[config.mk]
export PLATFORM = ihp-sg13g2
export DESIGN_NAME = piso_shift_tx
export DESIGN_NICKNAME = d
export VERILOG_FILES = /design/src/rtl/piso_shift_tx.sv
export SDC_FILE = /design/constraint.sdc
export NUM_CORES = 1
export LEC_CHECK = 0
export BUFFER_PORTS_ARGS = -buffer_cell sg13g2_buf_4
export CORE_AREA = 24 24 87 90
export DETAILED_ROUTE_END_ITERATION = 12
export DIE_AREA = 0 0 111 114
export GPL_TIMING_DRIVEN = 0
export HOLD_SLACK_MARGIN = 0.15
export PLACE_DENSITY = 0.35
export SLEW_MARGIN = 20
export SYNTH_ARGS = -nofsm -noshare
export SYNTH_HDL_FRONTEND = slang
export SYNTH_SLANG_ARGS = --single-unit
[constraint.sdc]
create_clock -name ck -period 1.8 [get_ports ck]
set_input_delay 0.27 -clock ck [delete_from_list [all_inputs] [get_ports ck]]
set_output_delay 0.27 -clock ck [all_outputs]
set_load 0.01 [all_outputs]
[src/rtl/piso_shift_tx.sv]
// piso_shift_tx: parallel-in serial-out transmitter with valid, done and back-to-back reload
module piso_shift_tx #(
  parameter int WIDTH = 4,
  parameter int MSB_FIRST = 1
) (
  input  logic             ck,
  input  logic             res,
  input  logic [WIDTH-1:0] din,
  input  logic             load,
  input  logic             en,
  output logic             ready,
  output logic             q,
  output logic             q_valid,
  output logic             done
);
  localparam int CW = $clog2(WIDTH);
  localparam logic [CW-1:0] LAST = CW'(WIDTH - 1);
  typedef enum logic {IDLE, SHIFT} state_t;
  state_t state, state_nx;
  logic [WIDTH-1:0] sreg, sreg_nx;
  logic [CW-1:0] cnt, cnt_nx;
  assign done = state == SHIFT && cnt == LAST && en;
  assign ready = state == IDLE || done;
  assign q_valid = state == SHIFT;
  assign q = (MSB_FIRST != 0) ? sreg[WIDTH-1] : sreg[0];
  always_ff @(posedge ck) begin
    if (res) begin
      state <= IDLE;
      sreg <= '0;
      cnt <= '0;
    end else begin
      state <= state_nx;
      sreg <= sreg_nx;
      cnt <= cnt_nx;
    end
  end
  // ready doubles as the accept condition, so a load on the last bit reloads with no gap
  always_comb begin
    state_nx = state;
    sreg_nx = sreg;
    cnt_nx = cnt;
    if (ready && load) begin
      state_nx = SHIFT;
      sreg_nx = din;
      cnt_nx = '0;
    end else if (done) begin
      state_nx = IDLE;
      sreg_nx = '0;
      cnt_nx = '0;
    end else if (state == SHIFT && en) begin
      sreg_nx = (MSB_FIRST != 0) ? sreg << 1 : sreg >> 1;
      cnt_nx = cnt + 1'b1;
    end
  end
endmodule

[ihp-sg13g2_excerpts/config.mk]
# From ihp-sg13g2/config.mk (excerpt)
# A value set with ?= is a default, which the design's own settings replace.
export DONT_USE_CELLS += \
sg13g2_lgcp_1 \
sg13g2_sighold \
sg13g2_slgcp_1 \
sg13g2_dfrbp_2
export MIN_ROUTING_LAYER    ?= Metal2
export MAX_ROUTING_LAYER    ?= Metal5
[ihp-sg13g2_excerpts/tech.lef]
# From ihp-sg13g2/lef/sg13g2_tech.lef (excerpt)
LAYER Metal2
  TYPE ROUTING ;
  DIRECTION VERTICAL ;
  PITCH 0.48 ;
  WIDTH 0.20 ;
END Metal2
LAYER Metal3
  TYPE ROUTING ;
  DIRECTION HORIZONTAL ;
  PITCH 0.42 ;
  WIDTH 0.20 ;
END Metal3
LAYER Metal4
  TYPE ROUTING ;
  DIRECTION VERTICAL ;
  PITCH 0.48 ;
  WIDTH 0.20 ;
END Metal4
LAYER Metal5
  TYPE ROUTING ;
  DIRECTION HORIZONTAL ;
  PITCH 0.42 ;
  WIDTH 0.20 ;
END Metal5
# From ihp-sg13g2/lef/sg13g2_stdcell.lef (excerpt)
SITE CoreSite
  CLASS CORE ;
  SIZE 0.48 BY 3.78 ;
END CoreSite
[ihp-sg13g2_excerpts/setRC.tcl]
# From ihp-sg13g2/setRC.tcl (excerpt)
# Resistance in kohm and capacitance in pF, per um of wire. Final timing uses extracted values instead.
set_layer_rc -layer Metal2 -resistance 2.53519E-03 -capacitance 1.69121E-04
set_layer_rc -layer Metal3 -resistance 1.54329E-03 -capacitance 1.82832E-04
set_layer_rc -layer Metal4 -resistance 6.31424E-04 -capacitance 1.66454E-04
set_layer_rc -layer Metal5 -resistance 6.84051E-04 -capacitance 8.57431E-05
set_wire_rc -signal -resistance 2.07259E-03 -capacitance 1.73072E-04
set_wire_rc -clock -resistance 2.48603E-03 -capacitance 1.44812E-04
[ihp-sg13g2_excerpts/cells.lib]
/* Parts of the Liberty data used for synthesis and timing (excerpt, values as in the source). It
   holds, for a selection of cell families, the type with the most instances after synthesis (run
   1). Some cells of the worst setup path after layout (run 1) are included. Some of that path's
   arcs have their delay table, with only the index points near the path's slews and loads. Further
   tables are examples, with their first few index points only. Other cells, attributes and tables
   are omitted. */
/* ihp-sg13g2/lib/sg13g2_stdcell_typ_1p20V_25C.lib */
library (sg13g2_stdcell_typ_1p20V_25C) {
  delay_model : table_lookup;
  capacitive_load_unit (1,pf);
  leakage_power_unit : "1pW";
  time_unit : "1ns";
  voltage_unit : "1V";
  nom_temperature : 25;
  nom_voltage : 1.2;
  operating_conditions (sg13g2_stdcell_typ_1p20V_25C) {
    process : 1;
    temperature : 25;
    voltage : 1.2;
  }
  power_lut_template (POWER_7x7ds1) {
    variable_1 : input_transition_time;
    variable_2 : total_output_net_capacitance;
  }
  lu_table_template (TIMING_DELAY_7x7ds1) {
    variable_1 : input_net_transition;
    variable_2 : total_output_net_capacitance;
  }
  power_lut_template (passive_POWER_7x1ds1) {
    variable_1 : input_transition_time;
  }
  cell (sg13g2_a22oi_1) {
    area : 10.8486;
    cell_leakage_power : 138.865;
    pin (Y) {
      direction : "output";
      function : "!((A1*A2)+(B1*B2))";
      internal_power () {
        related_pin : "B2";
        rise_power (POWER_7x7ds1) {
          index_1 ("0.0186, 0.0966");
          index_2 ("0.001, 0.0234");
          values ( \
            "0.00281697, 0.00308297", \
            "0.0025287, 0.00283682" \
          );
        }
      }
    }
    pin (A1) {
      direction : "input";
      capacitance : 0.00310361;
    }
    pin (A2) {
      direction : "input";
      capacitance : 0.00309569;
    }
    pin (B1) {
      direction : "input";
      capacitance : 0.00303787;
    }
    pin (B2) {
      direction : "input";
      capacitance : 0.00301539;
    }
  }
  cell (sg13g2_buf_4) {
    area : 14.5152;
    pin (X) {
      direction : "output";
      function : "A";
      timing () {
        related_pin : "A";
        timing_sense : positive_unate;
        timing_type : combinational;
        cell_rise (TIMING_DELAY_7x7ds1) {
          index_1 ("0.0966, 0.174");
          index_2 ("0.001, 0.0936");
          values ( \
            "0.112562, 0.189354", \
            "0.142069, 0.221334" \
          );
        }
      }
    }
    pin (A) {
      direction : "input";
      capacitance : 0.00370215;
    }
  }
  cell (sg13g2_dfrbpq_1) {
    area : 48.9888;
    cell_leakage_power : 510.516;
    pin (Q) {
      direction : "output";
      function : "IQ";
      timing () {
        related_pin : "CLK";
        timing_sense : non_unate;
        timing_type : rising_edge;
        cell_rise (TIMING_DELAY_7x7ds1) {
          index_1 ("0.0186, 0.0966");
          index_2 ("0.0234, 0.039");
          values ( \
            "0.221556, 0.264872", \
            "0.259702, 0.303134" \
          );
        }
      }
    }
    pin (CLK) {
      direction : "input";
      capacitance : 0.00276968;
      internal_power () {
        rise_power (passive_POWER_7x1ds1) {
          index_1 ("0.0186, 0.0966, 0.174");
          values ( \
            "0.0110468, 0.0106605, 0.0106869" \
          );
        }
      }
    }
    pin (D) {
      direction : "input";
      capacitance : 0.00141962;
    }
    pin (RESET_B) {
      direction : "input";
      capacitance : 0.00508666;
    }
    ff (IQ,IQN) {
      clear : "RESET_B'";
      clocked_on : "CLK";
      next_state : "D";
    }
  }
  cell (sg13g2_nand2_2) {
    area : 10.8864;
    pin (Y) {
      direction : "output";
      function : "!(A*B)";
      timing () {
        related_pin : "A";
        timing_sense : negative_unate;
        timing_type : combinational;
        cell_fall (TIMING_DELAY_7x7ds1) {
          index_1 ("0.0966, 0.174");
          index_2 ("0.001, 0.0468");
          values ( \
            "0.0486642, 0.169885", \
            "0.0604594, 0.205843" \
          );
        }
      }
    }
    pin (A) {
      direction : "input";
      capacitance : 0.00559162;
    }
    pin (B) {
      direction : "input";
      capacitance : 0.00571313;
    }
  }
  cell (sg13g2_nor2_1) {
    area : 7.2576;
    cell_leakage_power : 82.9235;
    pin (Y) {
      direction : "output";
      function : "!(A+B)";
    }
    pin (A) {
      direction : "input";
      capacitance : 0.00304068;
    }
    pin (B) {
      direction : "input";
      capacitance : 0.00291906;
    }
  }
  cell (sg13g2_o21ai_1) {
    area : 9.072;
    pin (Y) {
      direction : "output";
      function : "!((A1+A2)*B1)";
      timing () {
        related_pin : "A2";
        timing_sense : negative_unate;
        timing_type : combinational;
        cell_rise (TIMING_DELAY_7x7ds1) {
          index_1 ("0.0186, 0.0966, 0.174");
          index_2 ("0.001, 0.0234");
          values ( \
            "0.0584838, 0.216364", \
            "0.0878974, 0.251992", \
            "0.108542, 0.286795" \
          );
        }
      }
    }
    pin (A1) {
      direction : "input";
      capacitance : 0.00337155;
    }
    pin (A2) {
      direction : "input";
      capacitance : 0.0033406;
    }
    pin (B1) {
      direction : "input";
      capacitance : 0.00320963;
    }
  }
}
# ---- Word level (Yosys, flattened, before mapping)
# Cells that the tools add are included.
dict set report totals {
  input_bits 8
  regBits 7
  word_cells 19
  out_inout_bits 4
}
dict set report classes {
  addsub 1
  muxes 5
  n_reduce_logical 8
  bitwise_logic 1
  eq_ne 1
}
# op n
set ops {}
lappend ops {{4-bit two-way mux} 3}
lappend ops {{1-bit logical AND} 4}
lappend ops {{3-bit nonzero test} 1}
lappend ops {{3-bit OR reduction} 1}
lappend ops {{2-bit by 1-bit adder with 2-bit output, second input constant} 1}
lappend ops {{2-bit == test, second input constant} 1}
lappend ops {{1-bit two-way mux} 2}
lappend ops {{2-bit nonzero test} 1}
lappend ops {{1-bit logical OR} 1}
lappend ops {{1-bit NOT} 1}

# ---- Depth between registers and ports, before layout
# Gate-level depths: netlist (run 1).
dict set report depth {
  ltp_word 6
  depth_mapped 4
  ltp_nobuf 4
}

# ---- Worst setup path before layout (run 1)
# Ideal clock, no wire load.
dict set report synth_path {
  kind {register -> register}
  from {register state (netlist: q_valid)}
  to {register sreg[1]}
  stages_incl_launch_ff 5
  setup_ns 0.129
  setup_slack_ns 1.018
  t_required_ns 1.671
  t_arrival_ns 0.653
  period_less_slack_ns 0.782
  path_buffers 0
  cell_sequence {dfrbpq_1 > nand2b_1 > o21ai_1 > a22oi_1 > nor3_1}
}
dict set report synth_via {
  elab_chain_cells 5
  elab_cells_between_ends 9
  classes_between {2 x mux; 1 x bitwise; 6 x reduce/logical}
}
# item line
set synth_rtl {}
lappend synth_rtl {{from (decl)} 19} ;# state_t state, state_nx;
lappend synth_rtl {{from (signal assigned)} 32} ;# state <= state_nx;
lappend synth_rtl {{1-bit logical AND (2 in a row)} 22} ;# assign done = state == SHIFT && cnt == LAST && en;
lappend synth_rtl {{1-bit logical OR} 23} ;# assign ready = state == IDLE || done;
lappend synth_rtl {{1-bit logical AND} 42} ;# if (ready && load) begin
lappend synth_rtl {{3-bit nonzero test (no line) / 4-bit two-way mux (equally long branches)} n/a}
lappend synth_rtl {{to (signal assigned)} 33} ;# sreg <= sreg_nx;
lappend synth_rtl {{to (decl)} 20} ;# logic [WIDTH-1:0] sreg, sreg_nx;
# Several ways; a longest one is shown, not always the timed one.
# A chain may end at the register's enable or synchronous reset.

# ---- Worst setup path in the final report (run 1)
dict set report layout_path {
  from {register cnt[0]}
  to {output port ready}
}
dict set report layout_via {
  elab_chain_cells 4
}
# item line
set layout_rtl {}
lappend layout_rtl {{from (decl)} 21} ;# logic [CW-1:0] cnt, cnt_nx;
lappend layout_rtl {{from (signal assigned)} 34} ;# cnt <= cnt_nx;
lappend layout_rtl {{2-bit == test} 22}
lappend layout_rtl {{1-bit logical AND (2 in a row)} 22}
lappend layout_rtl {{1-bit logical OR} 23}
lappend layout_rtl {{to (decl)} 11} ;# output logic ready,
# No other way between the ends.

# ---- Use of the excerpt's cells after synthesis (run 1)
# lib_cell n area_um2
set synth_cell_usage {}
lappend synth_cell_usage {dfrbpq_1 7 342.9}
lappend synth_cell_usage {nor2_1 5 36.3}
lappend synth_cell_usage {a22oi_1 4 43.4}
lappend synth_cell_usage {o21ai_1 3 27.2}
lappend synth_cell_usage {nand2_2 1 10.9}
lappend synth_cell_usage {{types not in the excerpt (10)} 23 201.4}
lappend synth_cell_usage {{all cells} 43 662.1}

# ---- Slew, load and delay along the final worst setup path (run 1)
# With extracted wires. A load is pins plus wire; the timer also models wire resistance, so a delay can differ from the table's value at that load.
dict set report layout_launch {
  kind {register -> output}
  launch_clock_arrival_ns 0.1524
}
# lib_cell arc edge_in_out wire_delay_in_ns input_slew_ns fanout output_load_pF cell_delay_ns
set layout_path_arcs {}
lappend layout_path_arcs {dfrbpq_1 {CLK to Q} {rise to rise} 0.0000 0.0516 5 0.0247 0.2410}
lappend layout_path_arcs {nand2_2 {A to Y} {rise to fall} 0.0004 0.1061 6 0.0249 0.1146}
lappend layout_path_arcs {o21ai_1 {A2 to Y} {fall to rise} 0.0002 0.0957 2 0.0107 0.1588}
lappend layout_path_arcs {buf_4 {A to X} {rise to rise} 0.0001 0.1424 1 0.0131 0.1402}
dict set report layout_capture {
  t_arrival_ns 0.8080
  t_required_ns 1.5300
  setup_slack_ns 0.7220
}

==> summary.txt, run 1 <==
Worst setup path
  – Crit path cell chain: nand2_2 -> o21ai_1 -> buf_4
  – Startpoint class of the critical path: flip-flop
  – Highest fanout seen on the critical path: 6
  – Sort of element at the end of the critical path: output pin
  – Critical path's largest stage delay: 240 ps
  – Required time at the worst-slack endpoint: 1530 ps
  – Crit path kind: flip-flop to output pin
  – Critical path's slowest cell: sg13g2_dfrbpq_1
  – Data arrival at the endpoint of the critical path: 810 ps

CTS
  – Number of buffers on the longest clock path: 2
  – Number of CTS-inserted buffers: 3
  – Setup Fix Bufs, Post-CTS: 0
  – Cts-stage hold buffer count: 0
  – Sink count of the clock tree: 7
  – Insertion delay of the later-clocked pin in the worst-skew pair: 150 ps
  – Deepest level of the CTS H-tree: 1
  – Clock-pin slew on the worst setup and hold paths: 50 ps
  – Number of gates given a new drive strength after cts: 0
  – Clock tree from TritonCTS: built
  – Clock Tree Root: sg13g2_buf_2

GRT
  – Residual overflow from global routing: 0
  – Pin count of the biggest net entering global routing: 8
  – First-pass GRT wire length: 2270 µm
  – Number of global-route vias before repair: 337
  – All-Layer GR Usage: 1.77%
  – Number of antenna violations at the first check in global routing: 0

Final layout
  – Register Area: 343 µm²
  – Top library cells by usage in the layout, fill and taps aside: sg13g2_buf_4 (11), sg13g2_dfrbpq_1 (7), sg13g2_tiehi (7), sg13g2_nor2_1 (5), sg13g2_inv_1 (5)
  – Relative area change from synthesis to final layout: 35.6%
  – Most common cell after layout, fill and taps aside: sg13g2_buf_4
  – Net count, final: 73
  – Share of post-route cells with drive strength above 1: 23.4%
  – Area taken by multi-input logic gates: 290 µm²
  – Antenna fix cells: 0
  – Fill cell instance count of the final layout: 278

Routing
  – Count of routing violations after the opening detailed-route iteration: 36
  – Final wirelength: 1400 µm
  – Post-route ant nets: 0
  – Average wire per cell in the routed design: 21.9 µm
  – First-pass iteration count of the detailed router: 2
  – DRC violation count after routing: 0
  – Via Count: 312
  – Avg Vias per Cell: 4.88

Timing
  – Final-layout worst hold slack: 264 ps
  – Count of pins over their slew limit: 0
  – Sum Neg Setup Slack: 0 ps
  – Transition time of the tightest slew-check pin: 204 ps
  – Relative slew slack: 91.9%
  – Number of setup violations in the final report: 0
  – Layout Skew: 4.67 ps
  – Fmax: 0.928 GHz
  – Number of hold violations in the final report: 0
  – Post-route fraction of the period consumed by the critical path: 59.9%
  – Shortest clock period the worst path allows after layout: 1080 ps
  – Number of max-fanout violations in the final report: 0
  – Setup repair after global routing missed its margin: false

Placement
  – Final HPWL from detailed placement: 1150 µm
  – Number of input and output port buffers inserted: 11
  – Weighted congestion reported at the end of routability-driven placement: 0.491

Floorplan
  – Site Rows: 16
  – Well Taps: 0
  – Starting density of the core: 17.4%
  – Die area: 12700 µm²
  – I/O pin total: 12
  – Area of the placeable core: 3800 µm²
  – Die outline height: 114 µm
  – Width of the chip: 111 µm

Logic synthesis
  – Netlist Area Pre-Place: 662 µm²
  – Unique cell type count in the Yosys netlist: 15
  – Mean instance size in the synthesized netlist: 15.4 µm²
  – Count of state elements after synthesis: 7
  – Number of warnings issued by yosys: 1
  – Sequential share of the synthesized area: 51.8%
  – Cells after Synth: 43

Outcome
  – Result of the run: finished, final reports clean

Power and ir drop
  – Areal power density over the cells: 376 nW/µm²
  – Leak Pwr: 183 nW
  – Worst IR drop on VDD: 994 µV

Flow run
  – Number of max-cap violations: 0

Worst hold path
  – Path type of the worst min-delay path: input pin to flip-flop
-- cell type report --
cell class                 count  area share [%]
timing repair buffer          11            17.8
clock inverter                 1           0.606
tie                            7            5.66
multi-input combinational     31            32.3
inverter                       4            2.42
sequential                     7            38.2
clock buffer                   3            3.03
-- report_power, final --
| group | internal, mW | switching (mW) |
|---|---|---|
| combinational | 0.0209 | 0.0181 |
| clock | 0.0346 | 0.0381 |
| sequential | 0.221 | 0.00468 |
-- flip-flops by register name, summed over array words and instances, names as in the netlist --
register / cells
sreg: 4
cnt: 2
q_valid: 1
-- kinds of logic (layout without fill, tap and decap cells) --
group                  Yosys count  after routing  share of synthesized area (%)
DFF                              7              7                           51.8
AOI/OAI and AO/OA               14             14                           21.9
buffers and inverters            4             19                           3.29
other                            1              7                           1.10
and+or+nand+nor                 17             17                           21.9
-- synth_stat cells --
master	instances	share of area [%]
sg13g2_o21ai_1	3	4.1
sg13g2_nand2_2	1	1.6
sg13g2_nand2b_1	1	1.4
sg13g2_a21o_1	3	5.8
sg13g2_nand2_1	2	2.2
sg13g2_nor2b_1	3	4.1
sg13g2_nand4_1	1	1.6
sg13g2_nor3_1	3	4.1
sg13g2_a22oi_1	4	6.6
sg13g2_tiehi	1	1.1
sg13g2_dfrbpq_1	7	52
sg13g2_a21oi_1	4	5.5
sg13g2_and2_1	1	1.4
sg13g2_nor2_1	5	5.5
sg13g2_inv_1	4	3.3
-- critical path: cells and delay by family, from the launching register on --
| family | cells | cell delay (ps) |
|---|---|---|
| buffers and inverters | 1 | 140 |
| and+or+nand+nor | 1 | 110 |
| AOI/OAI and AO/OA | 1 | 160 |
| DFF | 1 | 240 |
-- per-layer routing --
metal | GRT usage, % | share of wire [%] | routed length [µm] | vias up
Metal5 | 0 | 0 | 0 | -
Metal2 | 4.55 | 54 | 754 | 124
Metal1 | - | - | - | 188
Metal4 | 0 | 0 | 0 | 0
Metal3 | 2.78 | 46 | 649 | 0
-- stage by stage --
step	total power, mW	util (%)	instances	instance area, µm²	setup WS [ps]
finish	0.337	23.6	64	898	722
floorplan	0.247	-	49	706	1020
CTS	0.342	23.6	64	898	710
global route	0.358	23.6	64	898	604
detailed placement	0.268	22.8	60	865	811
global placement	0.269	22.8	60	865	786
-- final timing paths --
kind	slack, ps	end	cells past startpoint	start
worst max-delay path	720	ready	3	cnt[0]
worst min-delay path	260	cnt[1]	2	res
worst max register to register	860	sreg[1]	4	cnt[0]
worst min register to register	310	sreg[3]	2	sreg[3]
(Power assumes the default switching activity.)
==> inputs of run 2 (changes only) <==
==> constraint.sdc (replaced) <==
create_clock -name ck -period 1 [get_ports ck]
set_input_delay 0.15 -clock ck [delete_from_list [all_inputs] [get_ports ck]]
set_output_delay 0.15 -clock ck [all_outputs]
set_load 0.01 [all_outputs]
==> summary.txt, run 2 (same netlist as run 1, synthesis figures left out) <==
GRT
  – Number of antenna violations at the first check in global routing: 0 (unchanged)
  – All-Layer GR Usage: 1.79% (+0.016 points)
  – Number of global-route vias before repair: 345 (+2.4%)
  – First-pass GRT wire length: 2300 µm (+1.2%)
  – Residual overflow from global routing: 0 (unchanged)
  – Pin count of the biggest net entering global routing: 8 (unchanged)

Final layout
  – Register with the most flip-flops: sreg
  – Fill cell instance count of the final layout: 273 (-1.8%)
  – Layout Cells excl Fill: 65 (+1.6%)
  – Area taken by multi-input logic gates: 299 µm² (+3.1%)
  – Share of post-route cells with drive strength above 1: 29.2% (+5.8 points)
  – Top library cells by usage in the layout, fill and taps aside: sg13g2_buf_4 (11), sg13g2_tiehi (7), sg13g2_nor2_1 (5), sg13g2_inv_1 (5), sg13g2_dfrbpq_1 (5)
  – Most common cell after layout, fill and taps aside: sg13g2_buf_4
  – Register Area: 347 µm² (+1.1%)
  – Relative area change from synthesis to final layout: 40.0%
  – Antenna fix cells: 0 (unchanged)
  – Net count, final: 74 (+1.4%)
  – Max FFs per register: 4 (unchanged)

Worst setup path
  – Startpoint class of the critical path: flip-flop
  – Worst R2R Path Depth: 4 (unchanged)
  – Data arrival at the endpoint of the critical path: 770 ps (-40 ps)
  – Critical register-to-register path startpoint: cnt[0]
  – WP buf/inv: 1 (unchanged)
  – Crit path kind: flip-flop to output pin
  – Termination of the worst setup path: ready
  – Required time at the worst-slack endpoint: 850 ps (-680 ps)
  – Largest delay share family, worst path: flip-flops
  – Crit path cell chain: nand2_2 -> o21ai_1 -> buf_4
  – Sort of element at the end of the critical path: output pin
  – Critical path's largest stage delay: 220 ps (-20 ps)
  – Logic depth of the worst path, buffers included: 3 (unchanged)
  – Critical path's slowest cell: sg13g2_dfrbpq_2
  – Beginning of the critical path: cnt[0]
  – R2r setup slk: 110 ps (-750 ps)
  – Highest fanout seen on the critical path: 6 (unchanged)
  – Reg-to-Reg End: sreg[1]

Outcome
  – Result of the run: finished, final reports clean

Power and ir drop
  – Final Power: 0.613 mW (+82%)
  – Flop pwr share: 66.4% (-0.4 points)
  – Worst IR drop on VDD: 1800 µV (+81%)
  – Areal power density over the cells: 661 nW/µm² (+76%)
  – Share of power burned in the clock network: 21.5% (about the same)
  – Switching power summed over all nets: 0.111 mW (+82%)
  – Internal power: 0.502 mW (+82%)
  – Leak Pwr: 182 nW (-0.25%)
  – Combinational share of power: 12.1% (+0.5 points)
  – Net Sw Frac: 18.1% (+0.056 points)

Floorplan
  – Width of the chip: 111 µm (unchanged)
  – Well Taps: 0 (unchanged)
  – Die outline height: 114 µm (unchanged)
  – Area of the placeable core: 3800 µm² (unchanged)
  – I/O pin total: 12 (unchanged)
  – Starting density of the core: 17.4% (unchanged)
  – Die area: 12700 µm² (unchanged)
  – Site Rows: 16 (unchanged)

Routing
  – Post-route ant nets: 0 (unchanged)
  – Count of routing violations after the opening detailed-route iteration: 15 (-58%)
  – Final wirelength: 1400 µm (-0.21%)
  – Metal2 Routed Length: 739 µm (-2.0%)
  – Via Count: 327 (+4.8%)
  – Average wire per cell in the routed design: 21.5 µm (-1.7%)
  – Metal4 wirelength from detailed routing: 2 µm (+2 µm)
  – First-pass iteration count of the detailed router: 2 (unchanged)
  – DRC violation count after routing: 0 (unchanged)
  – Avg Vias per Cell: 5.03 (+3.2%)
  – Top routing layer in use: Metal4
  – Sum of Metal3 wire segment lengths after detailed routing: 658 µm (+1.4%)

Flow run
  – Number of max-cap violations: 0 (unchanged)

CTS
  – Clock tree from TritonCTS: built
  – Insertion delay of the later-clocked pin in the worst-skew pair: 150 ps (about the same)
  – Sink count of the clock tree: 7 (unchanged)
  – Deepest level of the CTS H-tree: 1 (unchanged)
  – Clock Tree Root: sg13g2_buf_2
  – Number of CTS-inserted buffers: 3 (unchanged)
  – Clock-pin slew on the worst setup and hold paths: 50 ps (about the same)
  – Number of buffers on the longest clock path: 2 (unchanged)

Timing
  – Sum Neg Setup Slack: 0 ps (unchanged)
  – Final-layout worst hold slack: 171 ps (-92.3 ps)
  – Number of setup violations in the final report: 0 (unchanged)
  – Number of hold violations in the final report: 0 (unchanged)
  – Count of pins over their slew limit: 0 (unchanged)
  – Setup repair after global routing missed its margin: true
  – Fmax: 1.09 GHz
  – Relative slew slack: 91.9% (about the same)
  – Layout Skew: 4.84 ps (+0.167 ps)
  – Shortest clock period the worst path allows after layout: 917 ps
  – Transition time of the tightest slew-check pin: 204 ps (+0.621 ps)
  – Post-route fraction of the period consumed by the critical path: 91.7%
  – Number of max-fanout violations in the final report: 0 (unchanged)

Placement
  – Final HPWL from detailed placement: 1150 µm (unchanged)
  – Cell Count Post-Placement: 60 (unchanged)
  – Weighted congestion reported at the end of routability-driven placement: 0.491 (unchanged)
  – Number of input and output port buffers inserted: 11 (unchanged)

Worst hold path
  – Path type of the worst min-delay path: input pin to flip-flop
-- run 2: changes by cell type in the layout (fill, tap and decap cells not counted), sizes merged --
| cell | previous run | this run |
|---|---|---|
| dlygate4sd3 | 0 | 1 |
-- run 2: timing repair --
action	CTS	global route
setup buffers	0	0
hold buffers	1	0
gates resized for setup	0	4
endpoints found under the setup margin	0	5
hold endpoints to repair	4	0
-- run 2: area by class of cell --
type,count,area share [%]
sequential,7,37.4
inverter,4,2.35
clock inverter,1,0.587
timing repair buffer,12,19.0
clock buffer,3,2.94
tie,7,5.48
multi-input combinational,31,32.3
-- run 2: through the flow --
step           instance area [µm²]  utilization, %  worst slack (ps)
2_1_floorplan                  706               -               218
3_3_place_gp                   865            22.8              47.0
3_5_place_dp                   865            22.8              79.1
4_1_cts                        914            24.0              30.2
5_1_grt                        927            24.4             -14.1
6_report                       927            24.4              82.9
-- run 2: power by group through the flow --
stage / logic [mW] / registers (mW) / clock network, mW
final: 0.0742 / 0.407 / 0.132
after global routing: 0.0829 / 0.408 / 0.158
after CTS: 0.0741 / 0.405 / 0.139
after detailed placement: 0.0715 / 0.411 / 0
after global placement: 0.0727 / 0.411 / 0
after floorplan: 0.0338 / 0.410 / 0
-- run 2: worst min-delay path, cell delays in order --
cell	delay [ps]
sg13g2_buf_4	70
sg13g2_inv_1	30
sg13g2_a21oi_1	50
-- run 2: routing by layer --
metal | vias up | global-route usage (%)
Metal4 | 0 | 0
Metal3 | 2 | 2.81
Metal1 | 190 | -
Metal5 | - | 0
Metal2 | 135 | 4.59
-- run 2: worst min-delay path by stage --
stage            start       to  slack, ps  depth (start not counted)
6_report          load  q_valid        170                          3
3_3_place_gp   sreg[1]  sreg[1]        300                          2
2_1_floorplan      res   cnt[1]        200                          1
5_1_grt         din[0]  sreg[0]        150                          3
4_1_cts           load  q_valid        170                          3
3_5_place_dp   sreg[3]  sreg[3]        300                          2
==> inputs of run 3 (changes only) <==
--- a/config.mk
+++ b/config.mk
@@ -5,10 +5,11 @@
 export SDC_FILE = /design/constraint.sdc
 export NUM_CORES = 1
 export LEC_CHECK = 0
-export BUFFER_PORTS_ARGS = -buffer_cell sg13g2_buf_4
+export BUFFER_PORTS_ARGS = -buffer_cell sg13g2_buf_2
 export CORE_AREA = 24 24 87 90
 export DETAILED_ROUTE_END_ITERATION = 12
 export DIE_AREA = 0 0 111 114
+export GPL_ROUTABILITY_DRIVEN = 0
 export GPL_TIMING_DRIVEN = 0
 export HOLD_SLACK_MARGIN = 0.15
 export PLACE_DENSITY = 0.35
==> summary.txt, run 3 (same netlist as run 1, synthesis figures left out) <==
Final layout
  – Layout Cells excl Fill: 70 (+7.7%)
  – Net count, final: 79 (+6.8%)
  – Relative area change from synthesis to final layout: 35.1%
  – Top library cells by usage in the layout, fill and taps aside: sg13g2_buf_2 (15), sg13g2_tiehi (7), sg13g2_dfrbpq_1 (6)
  – Register with the most flip-flops: sreg
  – Max FFs per register: 4 (unchanged)
  – Fin area: 894 µm² (-3.5%)
  – Antenna fix cells: 0 (unchanged)
  – Most common cell after layout, fill and taps aside: sg13g2_buf_2
  – Share of post-route cells with drive strength above 1: 27.1% (-2.1 points)

Timing
  – Transition time of the tightest slew-check pin: 118 ps (-85.8 ps)
  – Sum Neg Setup Slack: 0 ps (unchanged)
  – Count of pins over their slew limit: 0 (unchanged)
  – Layout Skew: 5.79 ps (+0.952 ps)
  – Number of max-fanout violations in the final report: 0 (unchanged)
  – Final WS setup: 115 ps (+32.3 ps)
  – Setup repair after global routing missed its margin: false
  – Shortest clock period the worst path allows after layout: 885 ps (-32.3 ps)
  – Number of hold violations in the final report: 0 (unchanged)
  – Final-layout worst hold slack: 178 ps (+6.37 ps)
  – Number of setup violations in the final report: 0 (unchanged)
  – Post-route fraction of the period consumed by the critical path: 88.5% (-3.2 points)
  – Relative slew slack: 95.3% (+3.4 points)
  – Fmax: 1.13 GHz (+3.6%)

Floorplan
  – Area of the placeable core: 3800 µm² (unchanged)
  – Starting density of the core: 17.4% (unchanged)
  – Well Taps: 0 (unchanged)
  – Die area: 12700 µm² (unchanged)
  – Width of the chip: 111 µm (unchanged)
  – I/O pin total: 12 (unchanged)
  – Die outline height: 114 µm (unchanged)
  – Site Rows: 16 (unchanged)

GRT
  – All-Layer GR Usage: 1.89% (+0.099 points)
  – First-pass GRT wire length: 2380 µm (+3.8%)
  – Number of global-route vias before repair: 375 (+8.7%)
  – Residual overflow from global routing: 0 (unchanged)
  – Number of antenna violations at the first check in global routing: 0 (unchanged)
  – Pin count of the biggest net entering global routing: 8 (unchanged)

CTS
  – Clock tree from TritonCTS: built
  – Deepest level of the CTS H-tree: 1 (unchanged)
  – Clock-pin slew on the worst setup and hold paths: 50 ps (about the same)
  – Insertion delay of the later-clocked pin in the worst-skew pair: 150 ps (about the same)
  – Number of buffers on the longest clock path: 2 (unchanged)
  – Clock Tree Root: sg13g2_buf_2
  – Sink count of the clock tree: 7 (unchanged)
  – Number of CTS-inserted buffers: 3 (unchanged)

Placement
  – Cell Count Post-Placement: 60 (unchanged)
  – Number of input and output port buffers inserted: 11 (unchanged)
  – Final HPWL from detailed placement: 1170 µm (+1.7%)
  – Post-Place Worst Slack: 41.5 ps (-37.6 ps)
  – Cell area after placement: 806 µm² (-6.9%)

Worst setup path
  – WP buf/inv: 1 (unchanged)
  – Critical path's largest stage delay: 220 ps (about the same)
  – Sort of element at the end of the critical path: output pin
  – Crit path cell chain: nand2_2 -> o21ai_1 -> buf_2
  – Required time at the worst-slack endpoint: 850 ps (about the same)
  – Crit path kind: flip-flop to output pin
  – Data arrival at the endpoint of the critical path: 730 ps (-40 ps)
  – Largest delay share family, worst path: flip-flops
  – Highest fanout seen on the critical path: 6 (unchanged)
  – Critical path's slowest cell: sg13g2_dfrbpq_1
  – Startpoint class of the critical path: flip-flop

Power and ir drop
  – Leak Pwr: 181 nW (-0.61%)
  – Worst IR drop on VDD: 2710 µV (+51%)
  – Areal power density over the cells: 674 nW/µm² (+2.0%)

Routing
  – Average wire per cell in the routed design: 21.6 µm (+0.35%)
  – Avg Vias per Cell: 5.01 (-0.33%)
  – Via Count: 351 (+7.3%)
  – Final wirelength: 1510 µm (+8.1%)
  – Post-route ant nets: 0 (unchanged)
  – First-pass iteration count of the detailed router: 4 (+2)
  – DRC violation count after routing: 0 (unchanged)
  – Count of routing violations after the opening detailed-route iteration: 9 (-6)

Outcome
  – Result of the run: finished, final reports clean

Flow run
  – Number of max-cap violations: 0 (unchanged)

Worst hold path
  – Path type of the worst min-delay path: input pin to flip-flop
## run 3: what timing repair did
item | 4_1_cts | 5_1_grt
endpoints found under the setup margin | 0 | 6
hold buffers | 0 | 0
setup buffers | 0 | 6
gates resized for setup | 0 | 3
## run 3: routing by layer
layer	wire [µm]	global-route usage [%]	vias to the layer above
Metal4	4	0	0
Metal5	0	0	-
Metal2	797	4.63	149
Metal3	711	3.13	2
Metal1	-	-	200
## run 3: metrics by stage
step / total power, mW / util, %
finish: 0.603 / 23.5
CTS: 0.608 / 22.0
global route: 0.643 / 23.5
detailed placement: 0.473 / 21.2
global placement: 0.474 / 21.2
floorplan: 0.444 / -
## run 3: cell type report
type	count	area, µm²
fillers	286	2910
flip-flops and latches	7	345
multi-input cells	31	299
repair buffers	17	145
tie cells	7	50.8
clock buffers	3	27.2
inverters	4	21.8
clock inverters	1	5.44
## run 3: worst paths after layout
| check | start | endpoint | slack, ps | cells past startpoint |
|---|---|---|---|---|
| max | cnt[1] | ready | 120 | 3 |
| min | res | cnt[1] | 180 | 2 |
| max reg2reg | q_valid | sreg[1] | 120 | 5 |
| min reg2reg | sreg[3] | sreg[3] | 310 | 2 |
## run 3: where the power goes
part	switching, mW	internal [mW]
clock network	0.0680	0.0623
logic	0.0341	0.0322
registers	0.00791	0.398
## run 3: worst reg2reg max path: cells and delay by family (launching register included)
kind | cells | stage delay, ps
flip-flops | 1 | 230
buffers and inverters | 1 | 110
AO/OA/AOI/OAI | 2 | 120
AND/OR/NAND/NOR | 2 | 270
